File: config.mk
export PLATFORM = asap7
export DESIGN_NAME = phy_tx_serializer_flat
export DESIGN_NICKNAME = d
export VERILOG_FILES = /design/src/rtl/phy_tx_serializer_if.sv /design/src/rtl/phy_tx_serializer.sv /design/src/flat_wrapper.sv
export SDC_FILE = /design/constraint.sdc
export NUM_CORES = 1
export LEC_CHECK = 0
export ABC_AREA = 1
export BUFFER_PORTS_ARGS = -buffer_cell BUFx2_ASAP7_75t_R
export CORE_MARGIN = 1
export CORE_UTILIZATION = 50
export CORNER = TC
export DETAILED_ROUTE_END_ITERATION = 6
export GPL_ROUTABILITY_DRIVEN = 0
export GPL_TIMING_DRIVEN = 1
export PLACE_DENSITY = 0.71
export SLEW_MARGIN = 40
export SYNTH_ARGS = -nofsm -noshare
export SYNTH_HDL_FRONTEND = slang
export SYNTH_SLANG_ARGS = --single-unit
File: constraint.sdc
# times in ps, capacitances in fF
create_clock -name clk_32f -period 410 [get_ports clk_32f]
set_clock_uncertainty 15 [all_clocks]
set_input_delay 61.5 -clock clk_32f [delete_from_list [all_inputs] [get_ports clk_32f]]
set_output_delay 61.5 -clock clk_32f [all_outputs]
set_load 2 [all_outputs]
File: src/rtl/phy_tx_serializer_if.sv
// ----------------------------------------------------------------------------
// phy_tx_serializer_if
// Word handshake between a producer and the PHY transmit serializer.
//
// Signals
//   data_in    32-bit word offered by the producer
//   valid_in   data_in holds a word the producer wants to send
//   ready_out  serializer holding register is empty; a word moves across on
//              any clock edge where valid_in and ready_out are both high
//
// Modports
//   master  producer side (drives data_in/valid_in, observes ready_out)
//   slave   serializer side (observes data_in/valid_in, drives ready_out)
// ----------------------------------------------------------------------------
interface phy_tx_serializer_if;

   logic [31:0] data_in;
   logic        valid_in;
   logic        ready_out;

   modport master (
      output data_in,
      output valid_in,
      input  ready_out
   );

   modport slave (
      input  data_in,
      input  valid_in,
      output ready_out
   );

endinterface

File: src/rtl/phy_tx_serializer.sv
// ----------------------------------------------------------------------------
// phy_tx_serializer
// Transmit half of the two-lane PHY link. Accepts 32-bit words over a
// valid/ready handshake and byte-stripes each word over two serial lanes,
// one bit per clk_32f cycle, MSB first. After reset a short comma training
// sequence is sent; afterwards the comma symbol is used as idle fill.
//
// Frame layout (16 cycles, two 8-cycle slots):
//   slot 0: lane 0 = word[31:24], lane 1 = word[23:16]
//   slot 1: lane 0 = word[15:8],  lane 1 = word[7:0]
//   idle / training frames carry COMMA in all four byte positions.
//
// Parameters
//   COMMA      symbol used for training and idle fill
//   N_BC_INIT  comma slots sent per lane after reset (even, >= 2)
//
// Ports
//   clk_32f        bit clock, all logic on its rising edge
//   reset          synchronous active-high reset
//   tx_if          slave side of the word handshake (data_in/valid_in/ready_out)
//   serial_data_0  lane 0 serial bit, straight from a flop
//   serial_data_1  lane 1 serial bit, straight from a flop
//   tx_active      training finished, data words may go out
//   data_frame     the frame currently on the lanes carries a data word
// ----------------------------------------------------------------------------
module phy_tx_serializer #(
   parameter logic [7:0] COMMA     = 8'hBC,
   parameter int         N_BC_INIT = 4
) (
   input  logic               clk_32f,
   input  logic               reset,
   phy_tx_serializer_if.slave tx_if,
   output logic               serial_data_0,
   output logic               serial_data_1,
   output logic               tx_active,
   output logic               data_frame
);

   // Two comma slots make one training frame, so training lasts half as many
   // frames as there are comma slots.
   localparam logic [7:0] HALF_FRAMES = 8'(N_BC_INIT / 2);

   typedef enum logic [1:0] {
      START  = 2'd0,
      INIT   = 2'd1,
      ACTIVE = 2'd2
   } tx_state_t;

   tx_state_t   state_q;
   tx_state_t   state_d;

   logic [2:0]  bit_cnt;
   logic        slot;
   logic [15:0] shift_0;
   logic [15:0] shift_1;
   logic [31:0] hold_word;
   logic        hold_full;
   logic [7:0]  frame_cnt;

   logic        frame_end;
   logic        reload;
   logic        load_data;
   logic        accept;

   assign frame_end = (bit_cnt == 3'd7) && slot;

   // The holding register is the only buffer, so the producer may hand over a
   // word whenever it is empty. Because ready_out is low while a word is held,
   // an accept can never coincide with the reload that empties the register.
   assign tx_if.ready_out = ~hold_full;
   assign accept          = tx_if.valid_in && ~hold_full;

   assign serial_data_0 = shift_0[15];
   assign serial_data_1 = shift_1[15];
   assign tx_active     = (state_q == ACTIVE);

   // Next-state and reload decision. START loads the first comma frame on the
   // very first edge out of reset. INIT keeps sending commas until enough
   // training frames have gone out; the frame_end edge that leaves INIT is
   // already treated as an ACTIVE reload, so a word held during training goes
   // out in the very first frame after training. ACTIVE reloads at every frame
   // boundary, with the held word if there is one, otherwise with idle commas.
   always_comb begin
      state_d   = state_q;
      reload    = 1'b0;
      load_data = 1'b0;
      case (state_q)
         START: begin
            reload  = 1'b1;
            state_d = INIT;
         end
         INIT: begin
            if (frame_end) begin
               reload = 1'b1;
               if (frame_cnt == HALF_FRAMES) begin
                  state_d   = ACTIVE;
                  load_data = hold_full;
               end
            end
         end
         ACTIVE: begin
            if (frame_end) begin
               reload    = 1'b1;
               load_data = hold_full;
            end
         end
         default: begin
            state_d = START;
         end
      endcase
   end

   // State register, framing counters, lane shift registers and the holding
   // register. A reset at any point abandons the frame in flight, empties the
   // holding register and restarts training from START. Between reloads both
   // lanes shift left once per cycle, so the MSB flop always carries the bit
   // currently on the wire.
   always_ff @(posedge clk_32f) begin
      if (reset) begin
         state_q    <= START;
         bit_cnt    <= 3'd0;
         slot       <= 1'b0;
         shift_0    <= 16'h0000;
         shift_1    <= 16'h0000;
         hold_word  <= 32'h0000_0000;
         hold_full  <= 1'b0;
         frame_cnt  <= 8'd0;
         data_frame <= 1'b0;
      end else begin
         state_q <= state_d;

         if (reload) begin
            bit_cnt    <= 3'd0;
            slot       <= 1'b0;
            data_frame <= load_data;
            if (load_data) begin
               shift_0 <= {hold_word[31:24], hold_word[15:8]};
               shift_1 <= {hold_word[23:16], hold_word[7:0]};
            end else begin
               shift_0 <= {COMMA, COMMA};
               shift_1 <= {COMMA, COMMA};
            end
            if (state_q != ACTIVE) begin
               frame_cnt <= frame_cnt + 8'd1;
            end
         end else begin
            bit_cnt <= bit_cnt + 3'd1;
            if (bit_cnt == 3'd7) begin
               slot <= ~slot;
            end
            shift_0 <= {shift_0[14:0], 1'b0};
            shift_1 <= {shift_1[14:0], 1'b0};
         end

         if (load_data) begin
            hold_full <= 1'b0;
         end else if (accept) begin
            hold_word <= tx_if.data_in;
            hold_full <= 1'b1;
         end
      end
   end

endmodule
File: src/flat_wrapper.sv
// flat-port wrapper written by rule: the top's interface ports become plain ports
module phy_tx_serializer_flat 
#(
   parameter logic [7:0] COMMA     = 8'hBC,
   parameter int         N_BC_INIT = 4
)
  (clk_32f, reset, serial_data_0, serial_data_1, tx_active, data_frame, tx_if_data_in, tx_if_valid_in, tx_if_ready_out);
  phy_tx_serializer_if tx_if_i ();
  input  logic clk_32f;
  input  logic reset;
  output logic serial_data_0;
  output logic serial_data_1;
  output logic tx_active;
  output logic data_frame;
  input wire logic [$bits(tx_if_i.data_in)-1:0] tx_if_data_in;
  input wire logic [$bits(tx_if_i.valid_in)-1:0] tx_if_valid_in;
  output wire logic [$bits(tx_if_i.ready_out)-1:0] tx_if_ready_out;
  assign tx_if_i.data_in = tx_if_data_in;
  assign tx_if_i.valid_in = tx_if_valid_in;
  assign tx_if_ready_out = tx_if_i.ready_out;
  phy_tx_serializer #(.COMMA(COMMA), .N_BC_INIT(N_BC_INIT)) u_core (.clk_32f(clk_32f), .reset(reset), .tx_if(tx_if_i), .serial_data_0(serial_data_0), .serial_data_1(serial_data_1), .tx_active(tx_active), .data_frame(data_frame));
endmodule
After elaboration in Yosys (flattened, before gate mapping)

Index checks and enable logic that the tools add are counted.

Register bits: 80
Bits in latches: 0
Bits in writable memories: 0
ROM bits: 0
Input port bits: 35
Output and inout bits: 5
Word-level logic and storage cells: 48
Memories kept: 0

Add/subtract/negate cells: 2
Multiply operators: 0
Divide/modulo/power cells: 0
Order comparisons: 0
Eq/ne operators: 7
Shifts and indexed selects: 0
Multiplexer cells: 13
Bitwise logic cells: 5
Reduce and logical (&&, ||, !) cells: 10

Operators by type and width:

| kind                                                | count |
|---|---|
| two-way mux 16 bit                                  | 4 |
| adder 8 x 1 -> 8 bit, second input constant         | 1 |
| equality test 8 x 2 -> 1 bit, second input constant | 1 |
| one-hot mux 2 bit (3 select lines)                  | 1 |
| OR reduction 2 bit                                  | 3 |
| inverter 1 bit                                      | 5 |
| two-way mux 1 bit                                   | 4 |
| two-way mux 2 bit                                   | 2 |
| != test 2 x 1 -> 1 bit, second input constant       | 2 |
| one-hot mux 1 bit (2 select lines)                  | 2 |
| AND reduction 2 bit                                 | 2 |
| adder 3 x 1 -> 3 bit, second input constant         | 1 |
| equality test 3 bit, second input constant          | 1 |
| AND reduction 3 bit                                 | 1 |
| OR reduction 3 bit                                  | 1 |
| equality test 2 x 1 -> 1 bit, second input constant | 1 |
| equality test 2 bit, second input constant          | 1 |
| logical AND 1 bit                                   | 2 |
| zero test 2 bit                                     | 1 |
| != test 2 bit, second input constant                | 1 |

Longest topological paths before layout

Gate-level depths: netlist (run 1).

Depth in word-level cells: 6
Depth in mapped cells: 7
Gate-level depth less buffers: 6

Least setup slack after synthesis (run 1)

Ideal clock, no wire load.

Path type: register to register
Start: reg u_core.bit_cnt[0]
End: reg u_core.slot
Setup time: 20.5 ps
Arrival time: 216.1 ps
Required time: 374.5 ps
Setup slack: 158.4 ps
Stages on the path, launching flop included: 7
Buffers on the path: 1
Period minus slack after synthesis: 251.6 ps
Path through: DFFHQNx1 > NOR2x2 > NAND3x2 > OAI21x1 > INVx3 > BUFx6f > AND4x2

Word-level cells in the longest chain between the ends: 5

RTL lines:

| item                               | RTL line                                          | RTL |
|---|---|---|
| from (decl)                        | phy_tx_serializer.sv:52                           | `logic [2:0] bit_cnt;` |
| from (signal assigned)             | phy_tx_serializer.sv:147                          | `bit_cnt <= bit_cnt + 3'd1;` |
| equality test 3 bit *              | phy_tx_serializer.sv:65, phy_tx_serializer.sv:148 |  |
| logical AND 1 bit                  | phy_tx_serializer.sv:65                           | `assign frame_end = (bit_cnt == 3'd7) && slot;` |
| two-way mux 1 bit                  | phy_tx_serializer.sv:93, phy_tx_serializer.sv:102 |  |
| one-hot mux 1 bit (2 select lines) | phy_tx_serializer.sv:87                           | `case (state_q)` |
| OR reduction 2 bit (no line)       | -                                                 |  |
| to (signal assigned)               | phy_tx_serializer.sv:149                          | `slot <= ~slot;` |
| to (decl)                          | phy_tx_serializer.sv:53                           | `logic slot;` |

Every way passes the cells marked *; elsewhere a longest branch is shown, timed or not.
A chain may end at the register's enable or synchronous reset.

Worst setup path after layout (run 1)

Start: reg u_core.state_q[1]
End: reg u_core.shift_1[11]

Word-level cells in the longest chain between the ends: 4
Elaborated cells between the ends (all ways): 8
Those cells by class: 2 x eq/ne; 4 x mux; 2 x reduce/logical

RTL lines:

| item                                                                            | RTL line                                          | RTL |
|---|---|---|
| from (decl)                                                                     | phy_tx_serializer.sv:49                           | `tx_state_t state_q;` |
| from (signal assigned)                                                          | phy_tx_serializer.sv:130                          | `state_q <= state_d;` |
| equality test 2 bit / equality test 2 x 1 -> 1 bit (equally long branches)      | phy_tx_serializer.sv:87                           |  |
| one-hot mux 1 bit (2 select lines) / OR reduction 2 bit (equally long branches) | -                                                 |  |
| two-way mux 16 bit / one-hot mux 1 bit (2 select lines) (equally long branches) | phy_tx_serializer.sv:136, phy_tx_serializer.sv:87 |  |
| two-way mux 16 bit *                                                            | phy_tx_serializer.sv:132                          | `if (reload) begin` |
| to (signal assigned)                                                            | phy_tx_serializer.sv:138                          | `shift_1 <= {hold_word[23:16], hold_word[7:0]};` |
| to (signal assigned)                                                            | phy_tx_serializer.sv:141                          | `shift_1 <= {COMMA, COMMA};` |
| to (signal assigned)                                                            | phy_tx_serializer.sv:152                          | `shift_1 <= {shift_1[14:0], 1'b0};` |
| to (decl)                                                                       | phy_tx_serializer.sv:55                           | `logic [15:0] shift_1;` |

Marked as above.

==> results of run 1 <==
==> sequential cells by signal, indices dropped and copies added (netlist names) <==
signal             count
u_core.bit_cnt         3
u_core.state_q         2
u_core.shift_0        16
u_core.data_frame      1
u_core.hold_word      32
u_core.slot            1
u_core.frame_cnt       8
u_core.hold_full       1
u_core.shift_1        16
==> per-stage QoR <==
step	utilization, %	instances	hold slack, ps	area (sq um)
3_5_place_dp	55.2	416	38.0	50.4
3_3_place_gp	55.2	416	37.6	50.4
6_report	57.9	440	6.55	52.9
4_1_cts	57.1	431	4.88	52.2
2_1_floorplan	-	325	35.5	47.1
5_1_grt	57.9	440	0.0794	52.9
==> where the power goes <==
| group | total [uW] | internal [uW] | switching [uW] |
|---|---|---|---|
| logic | 51.8 | 26.9 | 24.9 |
| registers | 253 | 243 | 9.68 |
| clock network | 153 | 77.6 | 75.7 |
==> worst reg2reg max path, stage delays in order, from the launching register on <==
cell and delay [ps]:
DFFHQNx1 78, XNOR2x1 43, OAI21x1 55, INVx3 60
AOI21x1 26, OA21x2 26
==> cells in the mapped netlist, types with 2 or more instances <==
library cell and n:
OR3x1 12, AND2x2 2, NOR2x1 13, BUFx2 12, NAND2x1 43, AND4x2 2, NAND3x2 2, AO21x1 3
NOR2x2 2, BUFx6f 5, INVx1 33, DFFHQNx1 80, OA211x2 32, OAI21x1 18, NAND3x1 2, OA21x2 23
BUFx3 3, AND3x1 5, INVx2 3, AOI21x1 22
==> routing by layer <==
metal	GRT usage, %	vias up	wire length [um]
M1	-	1156	-
M2	14.0	1450	275
M3	11.5	89	306
M4	2.38	35	36
M5	3.01	0	32
M6	0	0	0
M7	0	-	0
==> path summary, 6_finish.rpt <==
path / cells past startpoint / from / to / slack, ps
worst max-delay path: 5 / u_core.state_q[1] / u_core.shift_1[11] / 96
worst min-delay path: 2 / tx_if_data_in[3] / u_core.hold_word[3] / 7
worst max register to register: 5 / u_core.state_q[1] / u_core.shift_1[11] / 96
worst min register to register: 1 / u_core.hold_word[24] / u_core.shift_0[8] / 29
==> cells by family (layout without fill, tap and decap cells) <==
| family | after synthesis | count (layout) | share of synthesized area, % |
|---|---|---|---|
| AOI/OAI and AO/OA | 99 | 99 | 23.7 |
| xor gates and xnor gates | 2 | 2 | 0.712 |
| buffers and inverters | 58 | 103 | 7.77 |
| DFF | 80 | 80 | 49.5 |
| and+or+nand+nor | 86 | 86 | 18.2 |
==> area by class of cell <==
class / count / area (sq um) / area share [%]
multi-input cells: 187 / 20.1 / 38.0
repair buffers: 51 / 3.88 / 7.34
clock buffers: 15 / 1.81 / 3.42
well taps: 70 / 2.04 / 3.86
flip-flops and latches: 80 / 23.3 / 44.1
inverters: 37 / 1.69 / 3.20
==> what timing repair did <==
item	CTS	global route
hold buffers	0	9
hold endpoints to repair	0	9
setup endpoints to repair	0	0
==> results.yml, run 1 <==
critical_path:
  worst_setup_path_start_kind: "register"
  cpPeakStageDelay_ps: 78
  criticalPathCategory: "reg -> reg"
  cp-end-kind: "register"
  cpMaxStageDelayCell: "DFFHQNx1"
  arrival_ps: 352
  path_buf_inv: 1
  crit_family: "compound AO/OA/AOI/OAI gates"
  worstPathMaxFanout: 24
  cp.required_ps: 448
  path_cells: "XNOR2x1 -> OAI21x1 -> INVx3 -> AOI21x1 -> OA21x2"
placed_design:
  hpwl_um: 436
  post-place-ws_ps: 97.0
  numPortBuffers: 39
detailed_routing:
  wirelength_um: 649
  drtIter0Drc: 73
  first_pass_iters: 2
  routedWlPerCell_um: 1.48
  drc: 0
  viasPerCell: 6.20
  via_count: 2730
  antenna_left: 0
timing:
  setup_slack_ps: 96.0
  rsz0062_at_grt: "no"
  setup_viol: 0
  worst_pin_slew_ps: 189
  min_period_ps: 314
  finalSetupTns_ps: 0
  post-route-period-util_pct: 76.6
  relSlewSlack_pct: 40.8
  maxSlewViolCount: 0
  finalHoldViolCount: 0
  fmax_mhz: 3180
cells_and_area:
  final_common_cell: "DFFHQNx1"
  drive_gt1_share_pct: 36.8
  antenna_cells: 0
  fillCellCount: 503
  area_growth_pct: 12.2
  layout_common_cells: "DFFHQNx1, BUFx2, NAND2x1, INVx1, OA211x2"
  nets: 401
clock_network:
  cts_buffer_depth: 2
  clk_latency_ps: 65
  htree_levels: 3
  cts_made_buffers: 9
  cts.reportedPaths.clkPinSlew_ps: 38
  cts.sinks: 80
  tritoncts: "done"
  cts_resized: 0
  clock-root-buffer: "BUFx2"
  cts_setup_buffers: 0
floorplan:
  start_util_pct: 51.6
  dieArea_sq_um: 137
  ios: 40
  die_y_um: 11.7
  die_width_um: 11.7
  core_area_sq_um: 91.3
  rows: 35
synthesis:
  ys_seq_elements: 80
  syn_avg_cell_area_sq_um: 0.145
  yosysSeqAreaShare_pct: 49.5
  synth.area.top_cells: "DFFHQNx1, NAND2x1, OA211x2"
  synth_cells: 325
  syn_area_sq_um: 47.1
  netlist.area_leader.share_pct: 49.5
  postSynth.asyncResetShare_pct: 0
  synth.distinct_cells: 28
  synth_fp_nets: 360
  synth_flop_cell: "DFFHQNx1"
  yosysWarnings: 1
  synth.largest_area_cell: "DFFHQNx1"
global_route:
  overflow: 0
  grt_pass1_vias: 2668
  grt_use_total_pct: 6.25
  grt_max_degree: 66
  grt_pass1_wl_um: 1110
power_and_ir_drop:
  powerDensity_nw_per_um2: 8660
  ir_worst_vdd_mv: 2.43
  p_leak_uw: 0.0420
  p_total_uw: 458
run:
  cap_violations: 0
hold_path:
  hold_class: "in -> reg"
status:
  outcome: "finished clean"
No activity file was read; power rests on OpenSTA's default activity.
==> run 2: changes to the inputs <==
Clock period 410 ps to 300 ps, I/O delays scaled along.
==> results.yml, run 2 (same netlist as run 1, synthesis figures left out) <==
status:
  outcome: "finished clean"
critical_path:
  worst_setup_path_start_kind: "register"
  worstPathMaxFanout: 24
  reg2reg_from: "u_core.bit_cnt[0]"
  r2r_cells: 5
  cp.required_ps: 339
  r2r_end: "u_core.slot"
  crit_path_start: "u_core.bit_cnt[0]"
  criticalPathCategory: "reg -> reg"
  reg2reg_setup_slack_ps: 21
  arrival_ps: 319
  cp-end-kind: "register"
floorplan:
  die_y_um: 11.7
  start_util_pct: 51.6
  ios: 40
  die_width_um: 11.7
  dieArea_sq_um: 137
  rows: 35
  core_area_sq_um: 91.3
timing:
  setup_viol: 0
  maxSlewViolCount: 0
  worst_pin_slew_ps: 163
  finalSetupTns_ps: 0
  fmax_mhz: 3580
  relSlewSlack_pct: 49.0
  finalHoldViolCount: 0
  min_period_ps: 279
  rsz0062_at_grt: "no"
  post-route-period-util_pct: 93.1
global_route:
  m2_usage_pct: 14.5
  grt_use_total_pct: 6.70
  m3_usage_pct: 13.0
  grt_max_degree: 66
  grt_pass1_wl_um: 1190
  top_usage_layer: "M2"
  overflow: 0
  grt_use_m4_pct: 2.47
  grt_pass1_vias: 2855
clock_network:
  tritoncts: "done"
  cts_made_buffers: 9
  clk_latency_ps: 65
  cts_buffer_depth: 2
  htree_levels: 3
  cts_resized: 0
  cts_setup_buffers: 0
  cts.sinks: 80
  clock-root-buffer: "BUFx2"
  cts.reportedPaths.clkPinSlew_ps: 39
detailed_routing:
  antenna_left: 0
  drc: 0
  routedWlPerCell_um: 1.50
  viasPerCell: 6.17
  via_count: 2865
  routed-wl-m3_um: 329
  first_pass_iters: 3
  wl_m4_um: 41
  drtIter0Drc: 73
  wl_m2_um: 292
  wirelength_um: 694
placed_design:
  hpwl_um: 444
  numPortBuffers: 39
power_and_ir_drop:
  powerDensity_nw_per_um2: 11100
  ir_worst_vdd_mv: 3.00
  p_int_uw: 450
  power_frac_clock_pct: 29.9
  p_total_uw: 602
  seqPwrFrac_pct: 57.4
  p_leak_uw: 0.0432
  switchingPower_uw: 151
  p_comb_share_pct: 12.8
  p_sw_share_pct: 25.2
hold_path:
  hold_class: "in -> reg"
  holdPathStages: 3
  min_to: "u_core.hold_word[31]"
  min_from: "tx_if_data_in[31]"
cells_and_area:
  regMostFlops: "u_core.hold_word"
  nets: 426
  fillCellCount: 471
  top_regs: "u_core.hold_word: 32 flops, u_core.shift_0: 16 flops, u_core.shift_1: 16 flops"
  antenna_cells: 0
  final_common_cell: "BUFx2"
  largest_register_ffs: 32
  layout_common_cells: "BUFx2, DFFHQNx1, NAND2x1, INVx1, OA211x2"
  area_growth_pct: 15.4
  drive_gt1_share_pct: 40.6
run:
  cap_violations: 0
run 2: cell count changes in the layout (fill, tap and decap cells not counted), sizes merged:
cell	delta
BUF	+23
INV	+1
run 2: power by group through the flow:
stage                     Sequential [uW]  Combinational (uW)  Clock (uW)
after global routing                  346                80.7         192
after CTS                             346                76.6         183
after detailed placement              359                69.3           0
after global placement                359                68.8           0
final                                 345                76.7         180
after floorplan                       358                58.5           0
run 2: through the flow:
stage	instances	hold WS, ps	cell area (sq um)	setup slack, ps	utilization, %
2_1_floorplan	325	35.5	47.1	48.4	-
3_3_place_gp	418	37.6	50.6	27.1	55.4
3_5_place_dp	418	37.9	50.6	22.1	55.4
4_1_cts	464	4.90	54.3	23.4	59.5
5_1_grt	464	0.506	54.3	12.9	59.5
6_report	464	6.79	54.3	20.8	59.5
run 2: worst max path at each step:
stage / to / cells after the start
after global placement: u_core.slot / 5
final: u_core.slot / 5
after CTS: u_core.bit_cnt[2] / 5
after detailed placement: u_core.slot / 5
after floorplan: u_core.slot / 6
after global routing: u_core.hold_full / 5
run 2: per-layer routing:
layer / vias to the layer above / share of wire (%)
M3: 100 / 47
M4: 34 / 5.9
M6: 0 / 0
M2: 1526 / 42
M5: 0 / 4.3
M1: 1205 / -
M7: - / 0
run 2: critical path, cell delays in order (launching register included):
cell and delay, ps:
DFFHQNx1 78, NOR2x2 27, NAND3x2 30, OAI21x1 22, INVx3 44, AND4x2 49
run 2: final cells by class:
type                    count  area [sq um]  area share, %
well taps                  70          2.04           3.76
multi-input cells         187          20.1           37.0
inverters                  37          1.69           3.11
clock inverters             1         0.102          0.188
flip-flops and latches     80          23.3           42.9
clock buffers              13          1.34           2.47
repair buffers             76          5.73           10.5
run 2: repair_timing:
item                                    CTS  global route
hold endpoints to repair                 32             0
hold buffers                             32             0
endpoints found under the setup margin    0             0
